## src/rtl/movavg_frame_unpacker_pkg.sv

```systemverilog
//==============================================================================
// Module   : movavg_frame_unpacker_pkg
// Brief    : Moving-average frame types, geometry and lv<->struct helpers.
// Revision : 1.0
//==============================================================================
`default_nettype none

package movavg_frame_unpacker_pkg;

    localparam int WINDOW      = 16;
    localparam int WIDTH       = 8;
    localparam int FRAME_BYTES = WINDOW + 2;
    localparam int FRAME_BITS  = FRAME_BYTES * WIDTH;

    typedef logic signed [WIDTH-1:0] sample_t;
    // Ascending range puts element 0 in the MSBs of the packed vector.
    typedef sample_t [0:WINDOW-1] window_t;

    typedef struct packed {
        window_t window;
        sample_t sel1;
        sample_t result;
    } frame_t;

    typedef logic [FRAME_BITS-1:0] frame_lv_t;

    typedef enum logic [1:0] {
        S_IDLE = 2'd0,
        S_RECV = 2'd1,
        S_HOLD = 2'd2
    } unpack_state_t;

    function automatic frame_lv_t pack_frame(input frame_t f);
        return frame_lv_t'(f);
    endfunction

    function automatic frame_t unpack_frame(input frame_lv_t lv);
        return frame_t'(lv);
    endfunction

endpackage

`default_nettype wire

```

## src/rtl/movavg_frame_unpacker.sv

```systemverilog
//==============================================================================
// Module   : movavg_frame_unpacker
// Brief    : Byte-serial decoder rebuilding a moving-average state frame.
// Revision : 1.0
//==============================================================================
`default_nettype none

module movavg_frame_unpacker #(
    parameter int WINDOW = 16,
    parameter int WIDTH  = 8
) (
    input  logic                      clk,
    input  logic                      rst,
    input  logic [WIDTH-1:0]          in_data,
    input  logic                      in_valid,
    input  logic                      in_sop,
    output logic                      in_ready,
    output logic [WINDOW*WIDTH-1:0]   out_window,
    output logic [WIDTH-1:0]          out_sel1,
    output logic [WIDTH-1:0]          out_result,
    output logic                      out_valid,
    input  logic                      out_ready,
    output logic                      err,
    output logic [15:0]               frame_cnt
);

    import movavg_frame_unpacker_pkg::*;

    localparam int N_BYTES = WINDOW + 2;
    localparam int IDX_W   = $clog2(N_BYTES);
    localparam logic [IDX_W-1:0] LAST_IDX = IDX_W'(N_BYTES - 1);

    unpack_state_t             state_q, state_d;
    logic [IDX_W-1:0]          idx_q, idx_d;
    logic                      err_q, err_d;
    logic                      out_valid_q;
    frame_t                    out_q;
    logic [15:0]               frame_cnt_q;
    logic [WIDTH-1:0]          buf_q [N_BYTES];
    logic [WIDTH-1:0]          w_buf_d [N_BYTES];
    logic [N_BYTES*WIDTH-1:0]  w_asm_lv;

    logic                      w_acc;
    logic                      w_slot_free;
    logic                      w_out_hs;
    logic                      w_wr;
    logic [IDX_W-1:0]          w_wr_idx;
    logic                      w_load;

    assign in_ready    = (state_q != S_HOLD);
    assign w_acc       = in_valid && in_ready;
    assign w_out_hs    = out_valid_q && out_ready;
    assign w_slot_free = !out_valid_q || out_ready;

    always_comb begin
        state_d  = state_q;
        idx_d    = idx_q;
        err_d    = 1'b0;
        w_wr     = 1'b0;
        w_wr_idx = idx_q;
        w_load   = 1'b0;
        case (state_q)
            S_IDLE: begin
                if (w_acc) begin
                    if (in_sop) begin
                        w_wr     = 1'b1;
                        w_wr_idx = '0;
                        idx_d    = IDX_W'(1);
                        state_d  = S_RECV;
                    end else begin
                        err_d = 1'b1;
                    end
                end
            end
            S_RECV: begin
                if (w_acc) begin
                    w_wr = 1'b1;
                    if (in_sop) begin
                        // Restart on the new frame; the partial one is lost.
                        err_d    = 1'b1;
                        w_wr_idx = '0;
                        idx_d    = IDX_W'(1);
                    end else if (idx_q == LAST_IDX) begin
                        idx_d = '0;
                        if (w_slot_free) begin
                            w_load  = 1'b1;
                            state_d = S_IDLE;
                        end else begin
                            state_d = S_HOLD;
                        end
                    end else begin
                        idx_d = idx_q + IDX_W'(1);
                    end
                end
            end
            S_HOLD: begin
                if (w_slot_free) begin
                    w_load  = 1'b1;
                    state_d = S_IDLE;
                end
            end
            default: begin
                state_d = S_IDLE;
                idx_d   = '0;
            end
        endcase
    end

    // Buffer view with the current byte merged in, so the last byte can be
    // forwarded to the output in the same cycle it is accepted.
    always_comb begin
        w_buf_d = buf_q;
        if (w_wr) begin
            w_buf_d[w_wr_idx] = in_data;
        end
    end

    always_comb begin
        w_asm_lv = '0;
        for (int i = 0; i < N_BYTES; i++) begin
            w_asm_lv[(N_BYTES-1-i)*WIDTH +: WIDTH] = w_buf_d[i];
        end
    end

    always_ff @(posedge clk) begin
        buf_q <= w_buf_d;
    end

    always_ff @(posedge clk) begin
        if (rst) begin
            state_q     <= S_IDLE;
            idx_q       <= '0;
            err_q       <= 1'b0;
            out_valid_q <= 1'b0;
            out_q       <= '0;
            frame_cnt_q <= '0;
        end else begin
            state_q <= state_d;
            idx_q   <= idx_d;
            err_q   <= err_d;
            if (w_load) begin
                out_q       <= unpack_frame(w_asm_lv);
                out_valid_q <= 1'b1;
            end else if (w_out_hs) begin
                out_valid_q <= 1'b0;
            end
            if (w_out_hs) begin
                frame_cnt_q <= frame_cnt_q + 16'd1;
            end
        end
    end

    assign out_window = out_q.window;
    assign out_sel1   = out_q.sel1;
    assign out_result = out_q.result;
    assign out_valid  = out_valid_q;
    assign err        = err_q;
    assign frame_cnt  = frame_cnt_q;

endmodule

`default_nettype wire

```

## config.mk

```make
export PLATFORM = ihp-sg13g2
export DESIGN_NAME = movavg_frame_unpacker
export DESIGN_NICKNAME = d
export VERILOG_FILES = /design/src/rtl/movavg_frame_unpacker_pkg.sv /design/src/rtl/movavg_frame_unpacker.sv
export SDC_FILE = /design/constraint.sdc
export NUM_CORES = 1
export LEC_CHECK = 0
export BUFFER_PORTS_ARGS = -buffer_cell sg13g2_buf_4
export CELL_PAD_IN_SITES_DETAIL_PLACEMENT = 0
export CELL_PAD_IN_SITES_GLOBAL_PLACEMENT = 1
export CORE_ASPECT_RATIO = 1.75
export CORE_MARGIN = 25
export CORE_UTILIZATION = 45
export CTS_BUF_LIST = sg13g2_buf_16
export DETAILED_ROUTE_END_ITERATION = 8
export HOLD_SLACK_MARGIN = 0.1
export PLACE_DENSITY_LB_ADDON = 0.1
export SLEW_MARGIN = 20
export SYNTH_ARGS = -nofsm -noshare
export SYNTH_HDL_FRONTEND = slang
export SYNTH_SLANG_ARGS = --single-unit
```

## constraint.sdc

```tcl
create_clock -name clk -period 2.3 [get_ports clk]
set_input_delay 0.115 -clock clk [delete_from_list [all_inputs] [get_ports clk]]
set_output_delay 0.115 -clock clk [all_outputs]
set_load 0.01 [all_outputs]
```

==> reports/qor.csv, run 1 <==
stage,metric,value,unit
critical_path,ff2ff_path_depth,9,
floorplanning,start_util,45.8,%
floorplanning,core_area,55500,um^2
timing,slew_headroom,83.4,%
floorplanning,taps,0,
global_route,grt_remaining_overflow,0,
global_route,grt_pass1_wl,73.5,mm
clock_tree,cts_sinks,313,
pwr,leakagePower,1690,nW
hold_path,min_path_type,input pin to flip-flop,
clock_tree,clk_pin_slew,20,ps
critical_path,worstPathMaxFanout,8,
routing,vias,9618,
global_route,antenna_found_initial,0,
timing,rsz0062_at_grt,no,
routing,drc,0,
timing,max_freq,572,MHz
critical_path,crit_arrival,1890,ps
clock_tree,cts_tree,done,
routing,avgViaCountPerCell,5.17,
global_route,gr-usage-metal3,12.6,%
layout,fillers,2996,
critical_path,worst_setup_path_end_kind,flip-flop,
placed_design,dp_hpwl,37.5,mm
pwr,powerDensity,393,nW/um^2
layout,diodes,0,
logic_synthesis,yosys-top-cells-area,"dfrbpq_1, a21oi_1, o21ai_1",
logic_synthesis,synth_top_area_share,60.4,%
clock_tree,clock_latency,270,ps
clock_tree,clock_path_buffers,3,
routing,drtAntennaViolNets,0,
routing,wl_metal4,460,um
global_route,gr-usage-all-layers,7.76,%
placed_design,io_buffers,175,
global_route,grtUsagemetal4,0,%
global_route,grt_max_degree,9,
clock_tree,h-tree-depth,3,
timing,min_period_over_period,76.1,%
global_route,grt_busiest_layer,Metal2,
job,maxCapViolations,0,
placed_design,dpl_cell_area,29200,um^2
routing,wl_per_cell,26.0,um
timing,finalSetupTns,0,ps
layout,seq_area,15300,um^2
floorplanning,fp.dieW,230,um
logic_synthesis,synth_cell_types,37,
routing,totalWireLength,48.3,mm
placed_design,place.gp.congestion,0.496,
floorplanning,ios,176,
logic_synthesis,ys.warnings.count,1,
routing,first_iter_violations,347,
logic_synthesis,ys_ff_latch,313,
critical_path,cp-start-kind,input pin,
timing,slew_violations,0,
run_status,outcome,finished clean,
routing,metal2Wirelength,25.8,mm
layout,design_area,31600,um^2
layout,nets,1872,
pwr,ir_drop,5.54,mV
layout,multiInputGateArea,6780,um^2
global_route,grtUsagemetal2,19.0,%
routing,wl_metal3,22.0,mm
layout,drive_above_1_share,15.5,%
timing,hold_slack,151,ps
clock_tree,cts_resized,0,
layout,syn_to_final_growth,24.4,%
floorplanning,die_h,364,um
clock_tree,numCtsBuffers,49,
global_route,grt_pass1_vias,10300,
logic_synthesis,yosys.area.top_type,dfrbpq_1,
timing,max_slew.worst_pin.slew,416,ps
logic_synthesis,syn_inst,1294,
layout,final_util,56.9,%
routing,dr.pass1.iters,5,
logic_synthesis,syn_area_per_cell,19.6,um^2
critical_path,required,2440,ps
timing,setup_violations,0,
clock_tree,clock_tree.root_cell,buf_16,
timing,fin_skew,3.70,ps
floorplanning,dieArea,83600,um^2
floorplanning,rows,82,
hold_path,hold_depth,4,
logic_synthesis,ys_seq_area_share,60.4,%
logic_synthesis,syn-cell-area,25400,um^2
timing,period_needed,1750,ps
timing,hold_viol,0,
timing,drv_fanout,0,
critical_path,critical_path_class,input pin to flip-flop,
==> layout make-up <==
type	count	area share, %
Clock inverter	1	0.0172
Clock buffer	50	7.18
Timing Repair Buffer	308	11.5
Multi-Input combinational cell	642	21.5
Tie cell	313	7.19
Sequential cell	313	48.5
Inverter	232	4.14
==> cell usage after synthesis (all sizes together) <==
master / count
xnor2: 8
a21oi: 221
and2: 5
dfrbpq: 313
nand2: 9
nor2: 32
o21ai: 146
nor2b: 7
tiehi: 1
inv: 232
nand4: 10
nand2b: 10
a22oi: 1
a21o: 2
nor4: 3
xor2: 13
buf: 106
nand3: 15
mux2: 72
nor3: 78
nand3b: 1
and3: 3
or2: 6
==> stage by stage <==
| step | cells | setup WS (ps) | power (mW) |
|---|---|---|---|
| floorplan | 1606 | 1140 | 7.62 |
| global placement | 1800 | 622 | 7.69 |
| detailed placement | 1800 | 610 | 7.69 |
| CTS | 1859 | 556 | 12.5 |
| global route | 1859 | 421 | 12.7 |
| finish | 1859 | 551 | 12.4 |
==> final timing paths <==
check | from | to | slack (ps)
max reg2reg | state_q[1] | out_window[0] | 580
max | in_sop | out_window[41] | 550
min | in_data[0] | buf_q[40] | 150
min reg2reg | state_q[1] | state_q[0] | 280
==> layer usage <==
layer	vias to the layer above	share of wire, %
Metal5	-	0
Metal4	0	0.95
Metal3	91	46
Metal2	4233	54
Metal1	5294	-
==> registers in the layout, summed over array words and instances (netlist names) <==
| register | count |
|---|---|
| out_result | 8 |
| err | 1 |
| out_valid | 1 |
| frame_cnt | 16 |
| idx_q | 5 |
| buf_q | 144 |
| out_window | 128 |
| out_sel1 | 8 |
| state_q | 2 |
==> worst max-delay path, stage by stage <==
cell and delay [ps]:
dlygate4sd3_1 360, buf_4 100, buf_1 150, nor2b_2 80, nand3_1 360, nor2_2 370
mux2_1 260, a21oi_1 90
==> cell families (layout without fill, tap and decap cells) <==
group	Yosys count	after routing	share of synthesized area [%]
buffers and inverters	338	591	12.9
xor gates and xnor gates	21	21	1.20
other	1	313	0.0286
muxes	72	72	5.20
AOI/OAI and AO/OA	370	370	13.8
DFF	313	313	60.4
and+or+nand+nor	179	179	6.53
==> power by group <==
part           switching [mW]  internal [mW]  total (mW)
clock network            1.59           3.16        4.76
registers              0.0137           7.33        7.34
logic                   0.215         0.0931       0.309
total                    1.82           10.6        12.4
==> layout by cell type (no fill, tap or decap), drive strengths merged <==
master	instances
nand2	9
a21o	2
inv	233
nor4	3
nor2b	7
buf	350
nand3	15
dfrbpq	313
nand3b	1
and2	5
xor2	13
nand4	10
nor3	78
mux2	72
a22oi	1
and3	3
o21ai	146
xnor2	8
or2	6
nor2	32
dlygate4sd3	8
a21oi	221
nand2b	10
tiehi	313
==> repair_timing <==
| action | CTS | global route |
|---|---|---|
| hold buffers | 8 | 0 |
| hold endpoints to repair | 10 | 0 |
| setup buffers | 0 | 0 |
Power figures use the tool's default switching activity.
==> run 2: changes to the inputs <==
--- a/config.mk
+++ b/config.mk
@@ -10,7 +10,7 @@
 export CELL_PAD_IN_SITES_GLOBAL_PLACEMENT = 1
 export CORE_ASPECT_RATIO = 1.75
 export CORE_MARGIN = 25
-export CORE_UTILIZATION = 45
+export CORE_UTILIZATION = 43
 export CTS_BUF_LIST = sg13g2_buf_16
 export DETAILED_ROUTE_END_ITERATION = 8
 export HOLD_SLACK_MARGIN = 0.1
==> constraint.sdc (replaced) <==
create_clock -name clk -period 1.4 [get_ports clk]
set_input_delay 0.07 -clock clk [delete_from_list [all_inputs] [get_ports clk]]
set_output_delay 0.07 -clock clk [all_outputs]
set_load 0.01 [all_outputs]
==> run 2 against run 1 <==
Register-to-register slack worse by 530 ps. Highest routed layer unchanged. Global-route usage fell by 0.22 points. Largest power group unchanged. Sequential power rose by 65%. First-iteration DRC count up 3.7%. Cell area up 4.3%.
==> reports/qor.csv, run 2 (synthesized netlist as in run 1, its figures left out) <==
stage,metric,value,unit
run_status,outcome,finished clean,
layout,regMostFlops,buf_q,
critical_path,cp-startpoint,in_valid,
timing,slew_violations,0,
floorplanning,start_util,43.7,%
routing,wl_per_cell,25.8,um
layout,fillers,3106,
pwr,ir_drop,52.1,mV
clock_tree,numCtsBuffers,49,
placed_design,dp_hpwl,38.3,mm
layout,final_common_cell,tiehi,
critical_path,cp_slowest_cell,dlygate4sd3_1,
timing,max_slew.worst_pin.slew,305,ps
layout,drive_above_1_share,20.3,%
timing,fin_skew,5.69,ps
global_route,grt_pass1_vias,10300,
routing,avgViaCountPerCell,5.12,
layout,largest_register_ff_count,144,
timing,max_freq,735,MHz
routing,dr.pass1.iters,4,
critical_path,critical_path_class,input pin to flip-flop,
floorplanning,die_h,372,um
floorplanning,dieArea,86800,um^2
routing,vias,9867,
critical_path,crit_family,buffers and inverters,
layout,seq_area,15300,um^2
placed_design,dp_slack,-86.4,ps
pwr,power,20.4,mW
layout,multiInputGateArea,6850,um^2
global_route,grt_max_degree,9,
routing,drc,0,
critical_path,path_cells,"dlygate4sd3_1, buf_8, nand3b_1, nand3_1, buf_2, buf_2, nor2_2, buf_8, mux2_1, a21oi_2",
layout,design_area,33000,um^2
global_route,gr-usage-all-layers,7.54,%
clock_tree,clock_tree.root_cell,buf_16,
critical_path,max_stage_delay,370,ps
pwr,powerDensity,620,nW/um^2
critical_path,worstPathMaxFanout,8,
critical_path,reg2reg_slack,50,ps
clock_tree,clk_pin_slew,20,ps
timing,period_needed,1360,ps
routing,drtAntennaViolNets,0,
placed_design,place.gp.congestion,0.521,
clock_tree,cts_tree,done,
clock_tree,cts_sinks,313,
timing,slew_headroom,87.8,%
critical_path,cp-start-kind,input pin,
critical_path,r2r-end,out_window[127],
critical_path,worst_setup_path_end_kind,flip-flop,
job,maxCapViolations,0,
floorplanning,core_area,58100,um^2
floorplanning,rows,84,
layout,diodes,0,
critical_path,crit_arrival,1510,ps
layout,mostFrequentLayoutCells,"tiehi, dfrbpq_1, inv_1, buf_4, a21oi_1",
timing,drv_fanout,0,
critical_path,cp.depth,10,
global_route,antenna_found_initial,0,
hold_path,min_path_type,input pin to flip-flop,
critical_path,rr_startpoint,state_q[1],
floorplanning,ios,176,
timing,setup_violations,0,
floorplanning,fp.dieW,234,um
global_route,grt_remaining_overflow,0,
global_route,grt_pass1_wl,74.5,mm
placed_design,dpl_cell_area,30100,um^2
layout,nets,1940,
timing,fin_ws,38.6,ps
clock_tree,clock_latency,270,ps
floorplanning,taps,0,
critical_path,crit_buf_inv,5,
clock_tree,clock_path_buffers,3,
routing,totalWireLength,49.7,mm
placed_design,io_buffers,175,
critical_path,ff2ff_path_depth,10,
critical_path,cp-endpoint,out_window[15],
pwr,leakagePower,1800,nW
critical_path,required,1540,ps
layout,syn_to_final_growth,29.8,%
timing,hold_viol,0,
routing,first_iter_violations,360,
clock_tree,h-tree-depth,3,
timing,min_period_over_period,97.2,%
timing,rsz0062_at_grt,yes,
==> run 2: changes by cell type in the layout (fill, tap and decap cells not counted), moves of 4 or more <==
cell,change
buf_2,+36
buf_8,+28
buf_1,-18
buf_4,+16
a21oi_1,-10
a21oi_2,+10
buf_16,+4
dfrbpq_1,-4
dfrbpq_2,+4
==> run 2: power by group <==
group / switching (mW) / internal, mW
logic: 0.361 / 0.177
registers: 0.0238 / 12.0
clock network: 2.64 / 5.20
==> run 2: layout make-up <==
class	instances	area share, %
multi-input combinational	642	20.8
tie	313	6.89
inverter	232	3.96
clock inverter	1	0.0165
clock buffer	50	6.88
sequential	313	46.5
timing repair buffer	376	14.9
==> run 2: metrics by stage <==
stage / util [%] / std cells / hold WS (ps) / setup TNS (ps)
6_report: 56.8 / 1927 / 136 / 0
5_1_grt: 56.8 / 1927 / 126 / -160
4_1_cts: 56.2 / 1918 / 111 / 0
3_5_place_dp: 51.9 / 1852 / 244 / -1060
3_3_place_gp: 51.9 / 1849 / 241 / -68.7
2_1_floorplan: - / 1606 / 201 / 0
==> run 2: worst min path at each step <==
stage	endpoint	slack, ps	startpoint	cells past startpoint
floorplan	state_q[1]	200	out_ready	2
global placement	frame_cnt[9]	240	rst	2
detailed placement	frame_cnt[8]	240	rst	2
CTS	buf_q[94]	110	in_data[6]	4
global route	buf_q[94]	130	in_data[6]	4
finish	buf_q[94]	140	in_data[6]	4
==> run 2: metal layers <==
layer / vias to the layer above / routed length, um / global-route usage [%]
Metal5: - / 0 / 0
Metal4: 0 / 723 / 0
Metal3: 108 / 22300 / 12.2
Metal2: 4310 / 26700 / 18.5
Metal1: 5449 / - / -
==> run 2: repair_timing <==
item / 4_1_cts / 5_1_grt
endpoints found under the setup margin: 29 / 108
setup buffers: 5 / 12
pin swaps: 3 / 8
hold buffers: 10 / 0
endpoints found under the hold margin: 35 / 0
gates resized for setup: 8 / 39
==> run 2: tightest hold or removal path: cells and delay by family <==
family	cells	cell delay, ps
buffers and inverters	3	160
multiplexers	1	130
